## src/rtl/sad_min_search.sv

```systemverilog
// Block-matching minimum search: streams BLK*BLK pixel pairs per candidate,
// accumulates SAD or SSD through a 3-stage pipeline and reports the cheapest candidate.
module sad_min_search #(
    parameter int  PIX_W = 8,
    parameter int  BLK   = 4,
    parameter int  NCAND = 16,
    localparam int NPIX  = BLK * BLK,
    localparam int ACC_W = 2 * PIX_W + $clog2(NPIX),
    localparam int IDX_W = ($clog2(NCAND) > 1) ? $clog2(NCAND) : 1
) (
    input  logic             i_clk,
    input  logic             i_rst_n,
    input  logic             i_start,
    input  logic             i_mode,
    input  logic             i_in_valid,
    input  logic [PIX_W-1:0] i_in_cur,
    input  logic [PIX_W-1:0] i_in_ref,
    output logic             o_in_ready,
    output logic             o_busy,
    output logic             o_res_valid,
    input  logic             i_res_ready,
    output logic [ACC_W-1:0] o_res_cost,
    output logic [IDX_W-1:0] o_res_idx
);

    localparam int PC_W = (NPIX > 1) ? $clog2(NPIX) : 1;

    typedef enum logic [1:0] {S_IDLE, S_RUN, S_DRAIN, S_DONE} state_t;

    state_t             r_state, w_state_nxt;
    logic               r_mode;
    logic [PC_W-1:0]    r_pix_cnt;
    logic [IDX_W-1:0]   r_cand_cnt;
    logic [IDX_W-1:0]   r_cmp_idx;
    logic [ACC_W-1:0]   r_best;
    logic [IDX_W-1:0]   r_best_idx;
    logic               r_fin;
    logic [ACC_W-1:0]   r_res_cost;
    logic [IDX_W-1:0]   r_res_idx;

    // pipeline: r_vld[0] = stage 1 holds a pair, [1] = stage 2, [2] = stage 3
    logic [2:0]         r_vld;
    logic [PIX_W:0]     r_s1_diff;
    logic               r_s1_first, r_s1_last;
    logic [ACC_W-1:0]   r_s2_mag;
    logic               r_s2_first, r_s2_last;
    logic [ACC_W-1:0]   r_acc;
    logic               r_s3_last;

    logic               w_accept, w_start_go, w_pix_last, w_cand_last;
    logic [PIX_W:0]     w_diff;
    logic [PIX_W-1:0]   w_lo, w_abs;
    logic [2*PIX_W-1:0] w_sq;
    logic [ACC_W-1:0]   w_mag;

    assign w_accept    = i_in_valid && (r_state == S_RUN);
    assign w_start_go  = i_start && (r_state == S_IDLE);
    assign w_pix_last  = (r_pix_cnt == PC_W'(NPIX - 1));
    assign w_cand_last = (r_cand_cnt == IDX_W'(NCAND - 1));

    assign w_diff = {1'b0, i_in_cur} - {1'b0, i_in_ref};
    // two's-complement negate of the low bits gives |diff| since |diff| < 2**PIX_W
    assign w_lo   = r_s1_diff[PIX_W-1:0];
    assign w_abs  = r_s1_diff[PIX_W] ? ((~w_lo) + PIX_W'(1)) : w_lo;
    assign w_sq   = {{PIX_W{1'b0}}, w_abs} * {{PIX_W{1'b0}}, w_abs};
    assign w_mag  = r_mode ? ACC_W'(w_sq) : ACC_W'(w_abs);

    always_ff @(posedge i_clk or negedge i_rst_n) begin
        if (!i_rst_n) r_state <= S_IDLE;
        else          r_state <= w_state_nxt;
    end

    always_comb begin
        w_state_nxt = r_state;
        case (r_state)
            S_IDLE:  if (i_start) w_state_nxt = S_RUN;
            S_RUN:   if (w_accept && w_pix_last && w_cand_last) w_state_nxt = S_DRAIN;
            S_DRAIN: if (r_fin) w_state_nxt = S_DONE;
            S_DONE:  if (i_res_ready) w_state_nxt = S_IDLE;
            default: w_state_nxt = S_IDLE;
        endcase
    end

    always_ff @(posedge i_clk or negedge i_rst_n) begin
        if (!i_rst_n) begin
            r_vld      <= '0;
            r_s1_diff  <= '0;
            r_s1_first <= 1'b0;
            r_s1_last  <= 1'b0;
            r_s2_mag   <= '0;
            r_s2_first <= 1'b0;
            r_s2_last  <= 1'b0;
            r_acc      <= '0;
            r_s3_last  <= 1'b0;
        end else begin
            r_vld      <= {r_vld[1:0], w_accept};
            r_s1_first <= (r_pix_cnt == '0);
            r_s1_last  <= w_accept && w_pix_last;
            if (w_accept) r_s1_diff <= w_diff;
            r_s2_first <= r_s1_first;
            r_s2_last  <= r_vld[0] && r_s1_last;
            if (r_vld[0]) r_s2_mag <= w_mag;
            r_s3_last  <= r_vld[1] && r_s2_last;
            if (r_vld[1]) r_acc <= r_s2_first ? r_s2_mag : (r_acc + r_s2_mag);
        end
    end

    always_ff @(posedge i_clk or negedge i_rst_n) begin
        if (!i_rst_n) begin
            r_mode     <= 1'b0;
            r_pix_cnt  <= '0;
            r_cand_cnt <= '0;
            r_cmp_idx  <= '0;
            r_best     <= '0;
            r_best_idx <= '0;
            r_fin      <= 1'b0;
        end else if (w_start_go) begin
            r_mode     <= i_mode;
            r_pix_cnt  <= '0;
            r_cand_cnt <= '0;
            r_cmp_idx  <= '0;
            r_best     <= '1;
            r_best_idx <= '0;
            r_fin      <= 1'b0;
        end else begin
            if (w_accept) begin
                if (w_pix_last) begin
                    r_pix_cnt  <= '0;
                    r_cand_cnt <= r_cand_cnt + IDX_W'(1);
                end else begin
                    r_pix_cnt  <= r_pix_cnt + PC_W'(1);
                end
            end
            // candidate cost leaves stage 3: strict compare keeps the lowest index on ties
            if (r_vld[2] && r_s3_last) begin
                if (r_acc < r_best) begin
                    r_best     <= r_acc;
                    r_best_idx <= r_cmp_idx;
                end
                r_cmp_idx <= r_cmp_idx + IDX_W'(1);
                if (r_cmp_idx == IDX_W'(NCAND - 1)) r_fin <= 1'b1;
            end
        end
    end

    always_ff @(posedge i_clk or negedge i_rst_n) begin
        if (!i_rst_n) begin
            r_res_cost <= '0;
            r_res_idx  <= '0;
        end else if (r_state == S_DRAIN && r_fin) begin
            r_res_cost <= r_best;
            r_res_idx  <= r_best_idx;
        end
    end

    assign o_in_ready  = (r_state == S_RUN);
    assign o_busy      = (r_state != S_IDLE);
    assign o_res_valid = (r_state == S_DONE);
    assign o_res_cost  = r_res_cost;
    assign o_res_idx   = r_res_idx;

endmodule

```

## config.mk

```make
export PLATFORM = asap7
export DESIGN_NAME = sad_min_search
export DESIGN_NICKNAME = d
export VERILOG_FILES = /design/src/rtl/sad_min_search.sv
export SDC_FILE = /design/constraint.sdc
export NUM_CORES = 1
export LEC_CHECK = 0
export BUFFER_PORTS_ARGS = -buffer_cell BUFx4_ASAP7_75t_R
export CORE_MARGIN = 1.2
export CORE_UTILIZATION = 35
export CORNER = BC
export DETAILED_ROUTE_END_ITERATION = 6
export GPL_ROUTABILITY_DRIVEN = 0
export HOLD_SLACK_MARGIN = 6.0
export PLACE_DENSITY_LB_ADDON = 0.2
export SYNTH_ARGS = -nofsm -noshare
export SYNTH_HDL_FRONTEND = slang
export SYNTH_SLANG_ARGS = --single-unit
```

## constraint.sdc

```tcl
# times in ps, capacitances in fF
create_clock -name i_clk -period 530 [get_ports i_clk]
set_input_delay 106 -clock i_clk [delete_from_list [all_inputs] [get_ports i_clk]]
set_output_delay 106 -clock i_clk [all_outputs]
set_load 0.5 [all_outputs]
```

## asap7_excerpts/config.mk

```make
# Excerpt of asap7/config.mk
# A value set with ?= is a default, which the design's own settings replace.
export DONT_USE_CELLS          = *x1p*_ASAP7* *xp*_ASAP7*
export DONT_USE_CELLS          += SDF* ICG*
export PLACE_DENSITY ?= 0.60
export MIN_ROUTING_LAYER       ?= M2
export MIN_CLK_ROUTING_LAYER   ?= M4
export MAX_ROUTING_LAYER       ?= M7
```

## asap7_excerpts/tech.lef

```lef
# Excerpt of asap7/lef/asap7_tech_1x_201209.lef
LAYER M1
  TYPE ROUTING ;
  DIRECTION VERTICAL ;
  PITCH 0.036 ;
  WIDTH 0.018 ;
END M1
LAYER M2
  TYPE ROUTING ;
  DIRECTION HORIZONTAL ;
  WIDTH 0.018 ;
  PITCH 0.045 0.036 ;
END M2
LAYER M3
  TYPE ROUTING ;
  DIRECTION VERTICAL ;
  PITCH 0.036 ;
  WIDTH 0.018 ;
END M3
LAYER M4
  TYPE ROUTING ;
  DIRECTION HORIZONTAL ;
  PITCH 0.048 ;
  WIDTH 0.024 ;
END M4
LAYER M5
  TYPE ROUTING ;
  DIRECTION VERTICAL ;
  PITCH 0.048 ;
  WIDTH 0.024 ;
END M5
LAYER M6
  TYPE ROUTING ;
  DIRECTION HORIZONTAL ;
  PITCH 0.064 ;
  WIDTH 0.032 ;
END M6
LAYER M7
  TYPE ROUTING ;
  DIRECTION VERTICAL ;
  PITCH 0.064 ;
  WIDTH 0.032 ;
  TYPE ROUTING ;
  DIRECTION VERTICAL ;
END M7
# Excerpt of asap7/lef/asap7sc7p5t_28_R_1x_220121a.lef
SITE asap7sc7p5t
  CLASS CORE ;
  SIZE 0.054 BY 0.270 ;
END asap7sc7p5t
```

## asap7_excerpts/setRC.tcl

```tcl
# Excerpt of asap7/setRC.tcl
# kohm/um and fF/um, for estimates until the routed wires are extracted.
set_layer_rc -layer M2 -resistance 4.62311E-02 -capacitance 1.84542E-01
set_layer_rc -layer M3 -resistance 3.63251E-02 -capacitance 1.53955E-01
set_layer_rc -layer M4 -resistance 2.03083E-02 -capacitance 1.89434E-01
set_layer_rc -layer M5 -resistance 1.93005E-02 -capacitance 1.71593E-01
set_layer_rc -layer M6 -resistance 1.18619E-02 -capacitance 1.76146E-01
set_layer_rc -layer M7 -resistance 1.25311E-02 -capacitance 1.47030E-01
set_wire_rc -signal -resistance 3.23151E-02 -capacitance 1.73323E-01
set_wire_rc -clock -resistance 5.13971E-02 -capacitance 1.44549E-01
```

## asap7_excerpts/cells.lib

```liberty
/* An excerpt, not the whole library; the values are those that the flow read. Cells: for some kinds
   of gate, the type with the most total area after synthesis (run 1). It also covers part of the
   worst setup path after synthesis (run 1). Some of that path's arcs have their delay table, with
   only the index points near the path's slews and loads. Of an arc's conditions, only those that
   set its delay on the path are kept. Units and nominal conditions, the same in each file, are
   given once. Other cells, attributes and tables are omitted. */
/* asap7/lib/NLDM/asap7sc7p5t_AO_RVT_FF_nldm_211120.lib.gz */
library (asap7sc7p5t_AO_RVT_FF_nldm_211120) {
  delay_model : table_lookup;
  capacitive_load_unit (1,ff);
  leakage_power_unit : "1pW";
  time_unit : "1ps";
  voltage_unit : "1V";
  nom_temperature : 0;
  nom_voltage : 0.77;
  operating_conditions (PVT_0P77V_0C) {
    process : 1;
    temperature : 0;
    voltage : 0.77;
  }
  lu_table_template (delay_template_7x7_x1) {
    variable_1 : input_net_transition;
    variable_2 : total_output_net_capacitance;
  }
  cell (AO21x1_ASAP7_75t_R) {
    area : 0.08748;
    leakage_power () {
      value : 82.0151;
    }
    pin (Y) {
      direction : output;
      function : "(A1 * A2) + (B)";
      timing () {
        related_pin : "A1";
        timing_sense : positive_unate;
        timing_type : combinational;
        cell_rise (delay_template_7x7_x1) {
          index_1 ("10, 20, 40");
          index_2 ("1.44, 2.88, 5.76");
          values ( \
            "15.4555, 19.5162, 27.1924", \
            "16.9478, 21.0517, 28.7675", \
            "18.9863, 23.1403, 30.9362" \
          );
        }
      }
    }
    pin (A1) {
      direction : input;
      capacitance : 0.620008;
    }
    pin (A2) {
      direction : input;
      capacitance : 0.634173;
    }
    pin (B) {
      direction : input;
      capacitance : 0.634463;
    }
  }
}
/* asap7/lib/NLDM/asap7sc7p5t_INVBUF_RVT_FF_nldm_220122.lib.gz */
library (asap7sc7p5t_INVBUF_RVT_FF_nldm_211120) {
  lu_table_template (delay_template_7x7_x1) {
    variable_1 : input_net_transition;
    variable_2 : total_output_net_capacitance;
  }
  cell (BUFx6f_ASAP7_75t_R) {
    area : 0.1458;
    pin (Y) {
      direction : output;
      function : "A";
      timing () {
        related_pin : "A";
        timing_sense : positive_unate;
        timing_type : combinational;
        cell_fall (delay_template_7x7_x1) {
          index_1 ("10, 20");
          index_2 ("5.76, 11.52");
          values ( \
            "14.9841, 17.745", \
            "18.0847, 20.795" \
          );
        }
      }
    }
    pin (A) {
      direction : input;
      capacitance : 1.33316;
    }
  }
  cell (INVx1_ASAP7_75t_R) {
    area : 0.04374;
    pin (Y) {
      direction : output;
      function : "!A";
      timing () {
        related_pin : "A";
        timing_sense : negative_unate;
        timing_type : combinational;
        cell_rise (delay_template_7x7_x1) {
          index_1 ("10, 20, 40");
          index_2 ("1.44, 2.88");
          values ( \
            "8.77241, 12.5882", \
            "11.5546, 16.0743", \
            "15.3862, 21.4407" \
          );
        }
      }
    }
    pin (A) {
      direction : input;
      capacitance : 0.683716;
    }
  }
}
/* asap7/lib/NLDM/asap7sc7p5t_SIMPLE_RVT_FF_nldm_211120.lib.gz */
library (asap7sc7p5t_SIMPLE_RVT_FF_nldm_250407) {
  lu_table_template (delay_template_7x7) {
    variable_1 : input_net_transition;
    variable_2 : total_output_net_capacitance;
  }
  cell (AND4x2_ASAP7_75t_R) {
    area : 0.11664;
    pin (Y) {
      direction : output;
      function : "(A * B * C * D)";
      timing () {
        related_pin : "C";
        timing_sense : positive_unate;
        timing_type : combinational;
        cell_rise (delay_template_7x7) {
          index_1 ("5, 10");
          index_2 ("2.88, 5.76");
          values ( \
            "29.2532, 34.5815", \
            "30.035, 35.3594" \
          );
        }
      }
    }
    pin (A) {
      direction : input;
      capacitance : 0.656848;
    }
    pin (B) {
      direction : input;
      capacitance : 0.613642;
    }
    pin (C) {
      direction : input;
      capacitance : 0.611367;
    }
    pin (D) {
      direction : input;
      capacitance : 0.629098;
    }
  }
  cell (MAJx2_ASAP7_75t_R) {
    area : 0.13122;
    pin (Y) {
      direction : output;
      function : "(A * B) + (A * C) + (B * C)";
      timing () {
        related_pin : "A";
        timing_sense : positive_unate;
        timing_type : combinational;
        when : "(B * !C)";
        cell_fall (delay_template_7x7) {
          index_1 ("20, 40");
          index_2 ("1.44, 2.88");
          values ( \
            "23.2714, 25.7979", \
            "28.4215, 31.0341" \
          );
        }
      }
    }
    pin (A) {
      direction : input;
      capacitance : 0.660089;
    }
    pin (B) {
      direction : input;
      capacitance : 1.2507;
    }
    pin (C) {
      direction : input;
      capacitance : 1.07706;
    }
  }
  cell (NAND2x1_ASAP7_75t_R) {
    area : 0.08748;
    cell_leakage_power : 73.0228;
    leakage_power () {
      value : 73.0228;
    }
    pin (Y) {
      direction : output;
      function : "(!A) + (!B)";
    }
    pin (A) {
      direction : input;
      capacitance : 1.07898;
    }
    pin (B) {
      direction : input;
      capacitance : 1.08055;
    }
  }
  cell (XNOR2x2_ASAP7_75t_R) {
    area : 0.16038;
    cell_leakage_power : 154.365;
    leakage_power () {
      value : 154.365;
    }
    pin (Y) {
      direction : output;
      function : "(A * B) + (!A * !B)";
      timing () {
        related_pin : "B";
        timing_sense : non_unate;
        timing_type : combinational;
        cell_rise (delay_template_7x7) {
          index_1 ("5, 10, 20");
          index_2 ("1.44, 2.88");
          values ( \
            "20.2804, 22.5535", \
            "21.748, 24.0141", \
            "24.3823, 26.647" \
          );
        }
      }
    }
    pin (A) {
      direction : input;
      capacitance : 1.08224;
    }
    pin (B) {
      direction : input;
      capacitance : 1.01434;
    }
  }
}
/* asap7/lib/NLDM/asap7sc7p5t_SEQ_RVT_FF_nldm_220123.lib */
library (asap7sc7p5t_SEQ_RVT_FF_nldm_220123) {
  lu_table_template (delay_template_7x7) {
    variable_1 : input_net_transition;
    variable_2 : total_output_net_capacitance;
  }
  cell (DFFASRHQNx1_ASAP7_75t_R) {
    area : 0.37908;
    leakage_power () {
      value : 190.671;
    }
    pin (QN) {
      direction : output;
      function : "IQN";
      timing () {
        related_pin : "CLK";
        timing_sense : non_unate;
        timing_type : rising_edge;
        cell_rise (delay_template_7x7) {
          index_1 ("5, 10, 20");
          index_2 ("0.72, 1.44");
          values ( \
            "36.9439, 40.4758", \
            "38.459, 42.001", \
            "41.1668, 44.7092" \
          );
        }
      }
    }
    pin (CLK) {
      direction : input;
      capacitance : 0.503152;
    }
    pin (D) {
      direction : input;
      capacitance : 0.623429;
    }
    pin (RESETN) {
      direction : input;
      capacitance : 0.802909;
    }
    pin (SETN) {
      direction : input;
      capacitance : 1.16446;
    }
    ff (IQN,IQNN) {
      clear : "!SETN";
      clocked_on : "CLK";
      next_state : "!D";
      preset : "!RESETN";
    }
  }
}
```

======== After elaboration in Yosys (flattened, before gate mapping) ========
Index checks and enable logic that the tools add are counted.
word-level totals
  flip-flop bits (word level) ............. 121
  output and inout bits ................... 27
  input port bits ......................... 22
  logic and storage cells ................. 83
operators by class
  bitwise operators ....................... 1
  reduce and logical (&&, ||, !) cells .... 20
  multiplexer cells ....................... 25
  add/subtract/negate cells ............... 6
  multipliers ............................. 1
  eq/ne operators ......................... 10
  order comparisons ....................... 1
operators by type and width
  kind                 count
  $mux 20              4
  $mux 4               11
  $add 20x20->20       1
  $lt 20x20->1         1
  $mul 8x8->16         1
  $mux 16              1
  $add 4x1->4 const B  3
  $eq 4x4->1 const B   3
  $reduce_bool 2->1    6
  $sub 8x8->9          1
  $add 8x1->8 const B  1
  $logic_and 1x1->1    8
  $mux 2               4
  $mux 8               1
  $not 8->8            1
  $pmux 2 s4           1
  $reduce_and 2->1     3
  $eq 2x2->1 const B   2
  $logic_not 4->1      1
  $ne 2x1->1 const B   2
  $ne 2x2->1 const B   2
  $reduce_and 4->1     1
  $mux 1               3
  $eq 2x1->1 const B   1
  $logic_not 2->1      1

======== Depth between registers and ports, before layout ========
Gate-level depths: netlist (run 1).
  depth in word-level cells ............... 6
  gate-level depth with buffers ........... 23
  gate-level depth less buffers ........... 21

======== Worst setup path after synthesis (run 1) ========
Ideal clock, no wire load.
  kind .................................... register -> register
  start point ............................. register r_s1_diff[2]
  end point ............................... register r_s2_mag[13]
  path slack .............................. -32.3 ps
  setup time .............................. 14.9 ps
  cell stages (with the launch flop) ...... 23
  required time ........................... 515.1 ps
  buffers on the path ..................... 2
  data arrival time ....................... 547.4 ps
  period minus slack after synthesis ...... 562.3 ps
  cells stage by stage .................... DFFASRHQNx1 BUFx6f AND4x2 AO21x1 XNOR2x2 BUFx6f AND2x2 XNOR2x2 XNOR2x2 FAx1 FAx1 INVx1 FAx1 INVx1 FAx1 MAJx2 MAJx2 MAJx2 AO21x1 NAND2x1 FAx1 XNOR2x2 AO22x1
between the ends
  word-level cells in the longest chain between the ends .. 5
ends and longest elaborated chain
  item                    line  RTL
  from (decl)             43    logic [PIX_W:0] r_s1_diff;
  from (signal assigned)  99    if (w_accept) r_s1_diff <= w_diff;
  $not 8->8               64    assign w_abs = r_s1_diff[PIX_W] ? ((~w_lo) + PIX_W'(1)) : w_lo;
  $add 8x1->8             64
  $mux 8 (*)              64
  $mul 8x8->16 (*)        65    assign w_sq = {{PIX_W{1'b0}}, w_abs} * {{PIX_W{1'b0}}, w_abs};
  $mux 16 (*)             66    assign w_mag = r_mode ? ACC_W'(w_sq) : ACC_W'(w_abs);
  to (signal assigned)    102   if (r_vld[0]) r_s2_mag <= w_mag;
  to (decl)               45    logic [ACC_W-1:0] r_s2_mag;
Every way passes the cells marked *; elsewhere a longest branch is shown, timed or not.
A chain may end at the register's enable or synchronous reset.

======== Final worst setup path (run 1) ========
  start point ............................. register r_s1_diff[0]
  end point ............................... register r_s2_mag[13]
The elaborated chain is that of the path after synthesis.

======== Cells and area after synthesis (run 1), for the excerpt's cell types ========
cells by type
  cell                           count  area (um^2)
  DFFASRHQNx1                    117    44.352
  XNOR2x2                        49     7.859
  NAND2x1                        85     7.436
  AO21x1                         78     6.823
  MAJx2                          42     5.511
  INVx1                          123    5.380
  BUFx6f                         8      1.166
  AND4x2                         1      0.117
  types not in the excerpt (39)  416    44.994
  total                          919    123.638

======== Slew, load and delay along the worst setup path after synthesis (run 1) ========
Ideal clock, no wire load.
start of the path
  kind .................................... register -> register
  launch clock arrival .................... 0.0 ps
arcs
  cell         arc        transitions   slew at the input (ps)  fanout  load (fF)  cell delay (ps)  output arrival (ps)
  DFFASRHQNx1  CLK -> QN  rise -> rise  0.0                     1       1.33       38.4             38.4
  BUFx6f       A -> Y     rise -> rise  17.7                    7       6.29       16.7             55.1
  AND4x2       C -> Y     rise -> rise  9.9                     7       4.89       33.7             88.8
  AO21x1       A1 -> Y    rise -> rise  22.6                    2       2.03       18.9             107.7
  XNOR2x2      B -> Y     rise -> fall  15.4                    4       3.87       30.9             138.6
  BUFx6f       A -> Y     fall -> fall  14.6                    10      6.79       16.9             155.5
  AND2x2       B -> Y     fall -> fall  9.3                     5       4.77       20.1             175.6
  XNOR2x2      B -> Y     fall -> rise  15.7                    2       2.03       24.2             199.8
  XNOR2x2      B -> Y     rise -> fall  10.7                    1       2.24       27.3             227.1
  FAx1         B -> SN    fall -> fall  10.7                    1       2.24       46.8             273.9
  FAx1         B -> CON   fall -> rise  38.9                    2       1.76       30.5             304.4
  FAx1         CON -> SN  rise -> fall  40.2                    1       0.68       13.6             318.0
  INVx1        A -> Y     fall -> rise  22.8                    1       2.04       14.1             332.1
  FAx1         A -> CON   rise -> fall  17.7                    2       1.93       19.0             351.1
  INVx1        A -> Y     fall -> rise  32.9                    1       1.65       14.8             365.9
  FAx1         CI -> CON  rise -> fall  18.1                    2       1.74       19.2             385.1
  MAJx2        A -> Y     fall -> fall  27.8                    1       1.08       24.6             409.7
  MAJx2        C -> Y     fall -> fall  8.5                     4       3.53       23.9             433.7
  MAJx2        B -> Y     fall -> fall  14.8                    1       0.61       21.9             455.6
  AO21x1       A1 -> Y    fall -> fall  8.2                     3       2.57       20.4             476.0
  NAND2x1      A -> Y     fall -> rise  15.9                    1       2.24       15.6             491.5
  FAx1         B -> CON   rise -> fall  19.9                    1       1.08       18.0             509.5
  XNOR2x2      A -> Y     fall -> rise  22.4                    1       0.47       22.7             532.2
  AO22x1       B2 -> Y    rise -> rise  6.4                     1       0.62       15.2             547.4
at the end point
  data arrival time ....................... 547.4 ps
  required time ........................... 515.1 ps
  path slack .............................. -32.3 ps

==> results of run 1 <==
## state kept, by name, summed over array words and instances, names as in the netlist
signal      flops
o_res_idx       4
r_cmp_idx       4
r_s2_first      1
r_s2_mag       16
r_pix_cnt       4
r_best         20
r_s1_last       1
r_acc          20
r_s2_last       1
r_best_idx      4
r_s1_diff       9
r_fin           1
r_mode          1
r_s3_last       1
r_s1_first      1
r_cand_cnt      4
r_vld           3
o_res_cost     20
r_state         2
## synthesized netlist by cell type, drive strengths merged (3+ instances only)
| master | count |
|---|---|
| INV | 123 |
| DFFASRHQN | 117 |
| NAND2 | 85 |
| AO21 | 80 |
| XNOR2 | 52 |
| OA21 | 51 |
| BUF | 50 |
| AND3 | 46 |
| MAJ | 42 |
| OR2 | 36 |
| OR3 | 33 |
| AND2 | 29 |
| OA211 | 25 |
| AO22 | 23 |
| NOR2 | 19 |
| FA | 17 |
| XOR2 | 13 |
| OAI21 | 12 |
| AND4 | 9 |
| AOI21 | 8 |
| AO221 | 7 |
| OR4 | 6 |
| OR5 | 6 |
| AO32 | 5 |
| AOI22 | 4 |
| OAI22 | 4 |
| AOI211 | 3 |
| NOR3 | 3 |
| OA22 | 3 |
## how the worst max path moves through the flow
| stage | from | endpoint | cells past startpoint |
|---|---|---|---|
| floorplan | r_s1_diff[3] | r_s2_mag[13] | 21 |
| global placement | r_s1_diff[0] | r_s2_mag[12] | 20 |
| detailed placement | r_s1_diff[0] | r_s2_mag[12] | 20 |
| CTS | r_s1_diff[3] | r_s2_mag[12] | 20 |
| global route | r_s1_diff[0] | r_s2_mag[13] | 21 |
| finish | r_s1_diff[0] | r_s2_mag[13] | 21 |
## worst register-to-register path, stage by stage (launching register included)
cell         delay (ps)
DFFASRHQNx1          45
AND4x2               31
BUFx3                15
AO21x2               18
XNOR2x1              20
NAND2x1              11
XNOR2x2              24
XNOR2x2              27
FAx1                 48
FAx1                 42
INVx1                15
FAx1                 21
INVx1                16
FAx1                 21
MAJx2                27
MAJx2                24
MAJx2                21
AO21x2               22
NAND2x2              11
FAx1                 15
XNOR2x2              25
AO22x1               16
## what timing repair did
| item | 4_1_cts | 5_1_grt |
|---|---|---|
| setup buffers | 3 | 14 |
| resized for setup | 0 | 4 |
| pin swaps | 3 | 12 |
| setup endpoints to repair | 2 | 3 |
## metal layers
| layer | up-vias | part of all wire | wire [um] | global-route usage |
|---|---|---|---|---|
| M1 | 3287 | - | - | - |
| M5 | 0 | 0.014 | 32 | 0.0141 |
| M4 | 28 | 0.060 | 138 | 0.0189 |
| M3 | 292 | 0.51 | 1190 | 0.131 |
| M2 | 4810 | 0.41 | 957 | 0.147 |
| M7 | - | 0 | 0 | 0 |
| M6 | 0 | 0 | 0 | 0 |
## power groups by stage
stage	combinational (uW)	sequential [uW]	clock (uW)
after global routing	1820	618	409
after detailed placement	1650	612	0
after floorplan	1520	567	0
after global placement	1640	612	0
final	1740	606	389
after CTS	1700	606	397
## final cells by class
type	count	area, um^2	area share
clock inverter	9	0.787	0.00554
tie	117	5.12	0.0360
multi-input combinational	628	69.8	0.491
clock buffer	22	4.26	0.0299
timing repair buffer	88	8.51	0.0599
inverter	123	5.38	0.0378
sequential	117	44.4	0.312
tap	138	4.02	0.0283
## cells by family after synthesis
family                     count (synthesis)
adders and majority gates                 59
AOI/OAI and AO/OA                        230
buffers and inverters                    173
other                                      1
xor gates and xnor gates                  65
DFF                                      117
and+or+nand+nor                          274
## metrics by stage
| stage | instance area (um^2) | power [uW] | hold WS [ps] |
|---|---|---|---|
| after detailed placement | 136 | 2260 | 31.7 |
| final | 142 | 2730 | 30.9 |
| after CTS | 141 | 2700 | 31.0 |
| after floorplan | 129 | 2090 | 30.8 |
| after global routing | 142 | 2840 | 32.2 |
| after global placement | 136 | 2260 | 31.0 |
==> impl_metrics.toml, run 1 <==
[status]
outcome = "complete, no violations"

[yosys]
yosys_warnings = 1
synth_area_um2 = 124
seq_area_frac_synth = 0.359
synth_compound_area_frac = 0.204
ys_ff_latch = 117
synthTopCellsByArea = "DFFASRHQNx1, XNOR2x2, NAND2x1, AO21x1, MAJx2"
synthCells = 919
synthFlopType = "DFFASRHQNx1"
yosysTopAreaCell = "DFFASRHQNx1"
synth_comb_area_leader = "compound AO/OA/AOI/OAI gates"
synth-xor-area-share = 0.0848
synth_cell_types = 47
synth-simple-area-share = 0.201
synthArstFlopShare = 1.00
synth_top_area_share = 0.359
avgSynthCellArea_um2 = 0.135
synth_fa_ha_area_frac = 0.0726

[clocking]
clk_pin_slew_ps = 12
cts-root-buf = "BUFx4"
cts.sinks = 117
clockBufferDepth = 2
htree_num_levels = 4
cts_hold_buf = 0
numCtsBuffers = 17
clock_latency_ps = 64
cts_tree = "done"

[worst_setup_path]
arrival_ps = 577
critPathTopFamily = "adder cells"
end_kind = "flip-flop"
r2r_end = "r_s2_mag[13]"
r2r-start = "r_s1_diff[0]"
worstPathCellList = "AND4x2 -> BUFx3 -> AO21x2 -> XNOR2x1 -> NAND2x1 -> XNOR2x2 -> XNOR2x2 -> FAx1 -> FAx1 -> INVx1 -> FAx1 -> INVx1 -> FAx1 -> MAJx2 -> MAJx2 -> MAJx2 -> AO21x2 -> NAND2x2 -> FAx1 -> XNOR2x2 -> AO22x1"
reg2reg_slack_ps = 0.2
cpMostUsedCell = "FAx1"
crit_fanout = 4
cp.required_ps = 578
r2r.worst_path.cells = 21
cpPeakStageDelay_ps = 48
critPathBufInv = 3
critical_path.slowest_cell = "FAx1"
critPathKind = "flip-flop to flip-flop"
cp-start-kind = "flip-flop"

[timing]
hold_viol = 0
fmax_ghz = 1.89
worst_pin_slew_ps = 226
fin_crit_ps = 530
tns_ps = 0
setup_viol = 0
worst_slack_ps = 0.226
rsz0062_at_grt = "yes"
slew_headroom = 0.294
finClkSkew_ps = 5.46
slew_viol_final = 0
timing.final.crit_share = 1.00

[floorplanning]
rows = 69
die_x_um = 21.2
die_y_um = 21.2
start_util = 0.354
ioPinCount = 49
coreArea_um2 = 349
dieArea_um2 = 449

[placed_design]
portBuffers = 48
dp_slack_ps = -8.96
place_inst = 1194
hpwl_um = 1660

[finish]
final_cell_mix = "INVx1, DFFASRHQNx1, TIEHIx1, NAND2x1, AO21x1"
fillers = 1787
final_common_cell = "INVx1"
area_growth_pct = 15.0
drive_above_1_share = 0.344
n_antenna_cell = 0
post-route-util = 0.407
nNetsFinal = 1131
final_cells = 1242

[flow_run]
drv_cap = 0

[min_path]
hold_class = "flip-flop to flip-flop"
worst_hold_path.num_cells = 1
worstHoldStart = "r_s2_last"
hold_path_end = "r_s3_last"

[grt]
grt_first_pass_wirelength_um = 3800
grt_max_degree = 118
grt_use_total = 0.0639
grt_pass1_vias = 7680
grt_overflow_total = 0

[pwr]
power_density_mw_per_mm2 = 19200
clkPwrFrac = 0.142
p_sw_uw = 1050
p_leak_uw = 0.0813
ir_worst_vdd_uv = 5320
seqPwrFrac = 0.222
p_int_uw = 1680
sw_frac_of_total = 0.384
pwr-share-comb = 0.636

[drt]
drc_errors = 0
first_pass_iters = 3
routed_wl_um = 2320
vias = 8417
drt_iter0_markers = 277
final_antenna_net_count = 0
vias_per_cell = 6.78
routedWlPerCell_um = 1.86
(Power assumes the default switching activity.)
==> inputs of run 2 (changes only) <==
--- a/config.mk
+++ b/config.mk
@@ -5,7 +5,7 @@
 export SDC_FILE = /design/constraint.sdc
 export NUM_CORES = 1
 export LEC_CHECK = 0
-export BUFFER_PORTS_ARGS = -buffer_cell BUFx4_ASAP7_75t_R
+export BUFFER_PORTS_ARGS = -buffer_cell BUFx2_ASAP7_75t_R
 export CORE_MARGIN = 1.2
 export CORE_UTILIZATION = 35
 export CORNER = BC
==> impl_metrics.toml, run 2 (synthesized netlist as in run 1, its figures left out) <==
[status]
outcome = "complete, no violations"

[floorplanning]
dieArea_um2 = 449
coreArea_um2 = 349
die_y_um = 21.2
rows = 69
die_x_um = 21.2
start_util = 0.354
ioPinCount = 49

[finish]
n_antenna_cell = 0
final_cells = 1245
final_cell_mix = "INVx1, DFFASRHQNx1, TIEHIx1, NAND2x1, AO21x1"
nNetsFinal = 1134
fillers = 1795
drive_above_1_share = 0.349
regArea_um2 = 44.4
multiInputGateArea_um2 = 69.9
final_area_um2 = 141
area_growth_pct = 14.3
final_common_cell = "INVx1"

[worst_setup_path]
cp-start-kind = "flip-flop"
arrival_ps = 567
critPathKind = "flip-flop to flip-flop"
cp.required_ps = 576
end_kind = "flip-flop"
crit_fanout = 11

[clocking]
cts.sinks = 117
htree_num_levels = 4
clk_pin_slew_ps = 12
cts_hold_buf = 0
cts_tree = "done"
clock_latency_ps = 64
cts-root-buf = "BUFx4"
numCtsBuffers = 17
clockBufferDepth = 2

[timing]
slew_viol_final = 0
setup_viol = 0
fmax_ghz = 1.92
timing.final.crit_share = 0.983
worst_slack_ps = 8.81
slew_headroom = 0.406
finClkSkew_ps = 5.71
fin_crit_ps = 521
holdWs_ps = 28.5
hold_viol = 0
worst_pin_slew_ps = 190
rsz0062_at_grt = "yes"

[drt]
drc_errors = 0
final_antenna_net_count = 0
routedWlPerCell_um = 1.85
vias = 8435
first_pass_iters = 4
routed_wl_um = 2310
vias_per_cell = 6.78
drt_iter0_markers = 231

[flow_run]
drv_cap = 0

[placed_design]
hpwl_um = 1690
dpl-instance-area_um2 = 134
portBuffers = 48
place_inst = 1194
dp_slack_ps = -10.5

[grt]
grt_max_degree = 67
grt_pass1_vias = 7790
grt_first_pass_wirelength_um = 3800
grt_overflow_total = 0
grt_use_total = 0.0640

[pwr]
p_int_uw = 1680
ir_worst_vdd_uv = 6020
p_leak_uw = 0.0804
sw_frac_of_total = 0.385
seqPwrFrac = 0.222
clkPwrFrac = 0.142
power.total_uw = 2730
power_density_mw_per_mm2 = 19300
pwr-share-comb = 0.636
p_sw_uw = 1050

[min_path]
hold_class = "flip-flop to flip-flop"
-- run 2: cell count changes in the layout (fill, tap and decap cells not counted) --
cell,previous run,this run
BUFx4,49,1
NAND3x2,0,1
BUFx3,38,39
NAND3x1,1,0
BUFx6f,2,4
AO21x2,3,4
BUFx2,1,49
AO21x1,77,76
AO22x2,1,2
AO22x1,22,21
-- run 2: layout make-up --
cell class / instances / share of cell area
clock buffer: 22 / 0.0301
clock inverter: 9 / 0.00557
inverter: 123 / 0.0381
multi-input combinational: 628 / 0.495
sequential: 117 / 0.314
tap: 138 / 0.0285
tie: 117 / 0.0362
timing repair buffer: 91 / 0.0530
-- run 2: per-layer routing --
metal | vias up | global-route usage | wire length (um)
M7 | - | 0 | 0
M6 | 0 | 0 | 0
M5 | 0 | 0.0150 | 37
M4 | 38 | 0.0190 | 130
M3 | 260 | 0.133 | 1200
M2 | 4846 | 0.143 | 937
M1 | 3291 | - | -
-- run 2: final timing paths --
check | from | end | slack, ps | depth (start not counted)
hold / removal | r_s1_first | r_s2_first | 29 | 1
max in group asynchronous | i_rst_n | r_acc[8] | 353 | 2
setup reg to reg | r_s1_diff[1] | r_s2_mag[13] | 9 | 21
setup / recovery | r_s1_diff[1] | r_s2_mag[13] | 9 | 21
min in group asynchronous | i_rst_n | o_res_idx[1] | 68 | 1
hold reg to reg | r_s1_first | r_s2_first | 29 | 1
-- run 2: critical path, stage by stage (launching register included) --
cell	delay, ps
DFFASRHQNx1	42
BUFx3	21
BUFx6f	15
AO21x1	15
XOR2x2	27
BUFx3	21
AND2x2	22
XNOR2x2	27
FAx1	46
FAx1	43
INVx1	15
FAx1	18
INVx1	15
FAx1	18
MAJx2	24
MAJx2	24
MAJx2	21
AO21x2	21
NAND2x2	11
FAx1	14
XNOR2x2	25
AO22x2	16
-- run 2: through the flow --
| step | utilization | TNS [ps] |
|---|---|---|
| floorplan | - | -43.9 |
| global placement | 0.384 | -9.20 |
| detailed placement | 0.384 | -20.3 |
| CTS | 0.400 | 0 |
| global route | 0.405 | -23.2 |
| finish | 0.405 | 0 |
-- run 2: repair_timing --
action                     4_1_cts  5_1_grt
gates resized for setup          4        5
setup buffers                    3       17
pin swaps                        3       12
setup endpoints to repair        2        3
-- run 2: power by group through the flow --
stage | registers [uW] | clock network (uW) | logic [uW]
detailed placement | 613 | 0 | 1640
finish | 606 | 388 | 1740
global placement | 613 | 0 | 1630
CTS | 607 | 395 | 1690
global route | 617 | 408 | 1820
floorplan | 567 | 0 | 1520
==> inputs of run 3 (changes only) <==
--- a/config.mk
+++ b/config.mk
@@ -12,6 +12,7 @@
 export DETAILED_ROUTE_END_ITERATION = 6
 export GPL_ROUTABILITY_DRIVEN = 0
 export HOLD_SLACK_MARGIN = 6.0
+export MAX_ROUTING_LAYER = M5
 export PLACE_DENSITY_LB_ADDON = 0.2
 export SYNTH_ARGS = -nofsm -noshare
 export SYNTH_HDL_FRONTEND = slang
==> impl_metrics.toml, run 3 (synthesized netlist as in run 1, its figures left out) <==
[status]
outcome = "complete, no violations"

[finish]
multiInputGateArea_um2 = 69.8
drive_above_1_share = 0.344
final_cell_mix = "INVx1, DFFASRHQNx1, TIEHIx1, NAND2x1, AO21x1"
n_antenna_cell = 0
final_cells = 1240
nNetsFinal = 1129
final_common_cell = "INVx1"
post-route-util = 0.404
regArea_um2 = 44.4
area_growth_pct = 14.0
fillers = 1775

[worst_setup_path]
cpPeakStageDelay_ps = 45
crit_fanout = 4
critical_path.slowest_cell = "FAx1"
critPathKind = "flip-flop to flip-flop"
worstPathCellList = "AND4x2 -> AO21x1 -> XNOR2x2 -> AND2x4 -> XNOR2x2 -> XNOR2x2 -> FAx1 -> FAx1 -> INVx1 -> FAx1 -> INVx1 -> FAx1 -> MAJx2 -> MAJx2 -> MAJx2 -> AO21x2 -> NAND2x2 -> FAx1 -> XNOR2x2 -> AO22x1"
critPathLaunch = "r_s1_diff[0]"
end_kind = "flip-flop"
arrival_ps = 569
r2r-start = "r_s1_diff[0]"
critPathTopFamily = "adder cells"
cp-start-kind = "flip-flop"
cp.required_ps = 576
critPathBufInv = 2
cpMostUsedCell = "FAx1"

[floorplanning]
coreArea_um2 = 349
dieArea_um2 = 449
start_util = 0.354
die_x_um = 21.2
die_y_um = 21.2
rows = 69
ioPinCount = 49

[timing]
fmax_ghz = 1.91
worst_pin_slew_ps = 219
finClkSkew_ps = 5.89
tns_ps = 0
slew_headroom = 0.316
slew_viol_final = 0
worst_slack_ps = 7.49
setup_viol = 0
rsz0062_at_grt = "yes"
hold_viol = 0
fin_crit_ps = 523
timing.final.crit_share = 0.986

[min_path]
worstHoldStart = "r_s2_last"
hold_class = "flip-flop to flip-flop"

[placed_design]
dp_slack_ps = -10.7
portBuffers = 48
hpwl_um = 1700
place_inst = 1195

[drt]
routed-wl-m3_um = 1170
m2Wirelength_um = 954
vias = 8335
m4_length_um = 117
first_pass_iters = 3
final_antenna_net_count = 0
vias_per_cell = 6.72
drt_iter0_markers = 180
routedWlPerCell_um = 1.83
drc_errors = 0
routed_wl_um = 2270

[flow_run]
drv_cap = 0

[pwr]
p_leak_uw = 0.0800
power.total_uw = 2710
ir_worst_vdd_uv = 5710
power_density_mw_per_mm2 = 19200

[clocking]
cts_hold_buf = 0
numCtsBuffers = 17
clockBufferDepth = 2
cts.sinks = 117
htree_num_levels = 4
cts-root-buf = "BUFx4"
cts_tree = "done"
clock_latency_ps = 66
clk_pin_slew_ps = 11

[grt]
grt_max_degree = 63
grt_use_total = 0.0812
grt_first_pass_wirelength_um = 3710
grt_overflow_total = 0
grt_pass1_vias = 7608
==> run 3: path summary, 6_finish.rpt <==
check | slack (ps) | cells after the start | endpoint
worst min register to register | 30 | 1 | r_s3_last
min in group asynchronous | 82 | 1 | o_res_idx[3]
max in group asynchronous | 355 | 2 | r_s2_mag[8]
worst min-delay path | 30 | 1 | r_s3_last
worst max register to register | 7 | 20 | r_s2_mag[13]
worst max-delay path | 7 | 20 | r_s2_mag[13]
==> run 3: final cells by class <==
class,instances,share of cell area
inverters,123,0.0382
clock inverters,6,0.00341
tie cells,117,0.0363
repair buffers,86,0.0500
well taps,138,0.0285
multi-input cells,628,0.495
flip-flops and latches,117,0.315
clock buffers,25,0.0338
==> run 3: what timing repair did <==
action,CTS,global route
gates resized for setup,4,4
gates cloned,0,0
setup buffers,3,11
pin swaps,3,11
setup endpoints to repair,2,2
==> run 3: routing by layer <==
layer | vias up | share of wire | GRT usage
M5 | 0 | 0.015 | 0.0147
M3 | 255 | 0.51 | 0.130
M6 | 0 | 0 | -
M2 | 4765 | 0.42 | 0.142
M4 | 35 | 0.051 | 0.0168
M7 | - | 0 | -
M1 | 3280 | - | -
==> run 3: through the flow <==
step / cell area, um^2 / hold slack, ps
2_1_floorplan: 129 / 30.8
3_3_place_gp: 134 / 31.2
3_5_place_dp: 134 / 31.6
4_1_cts: 140 / 30.0
5_1_grt: 141 / 31.1
6_report: 141 / 29.7
==> run 3: where the power goes <==
part           total [uW]  leakage (uW)  internal [uW]  switching [uW]
combinational        1710        0.0619            976             736
clock                 395       0.00477            252             143
sequential            607        0.0134            455             151
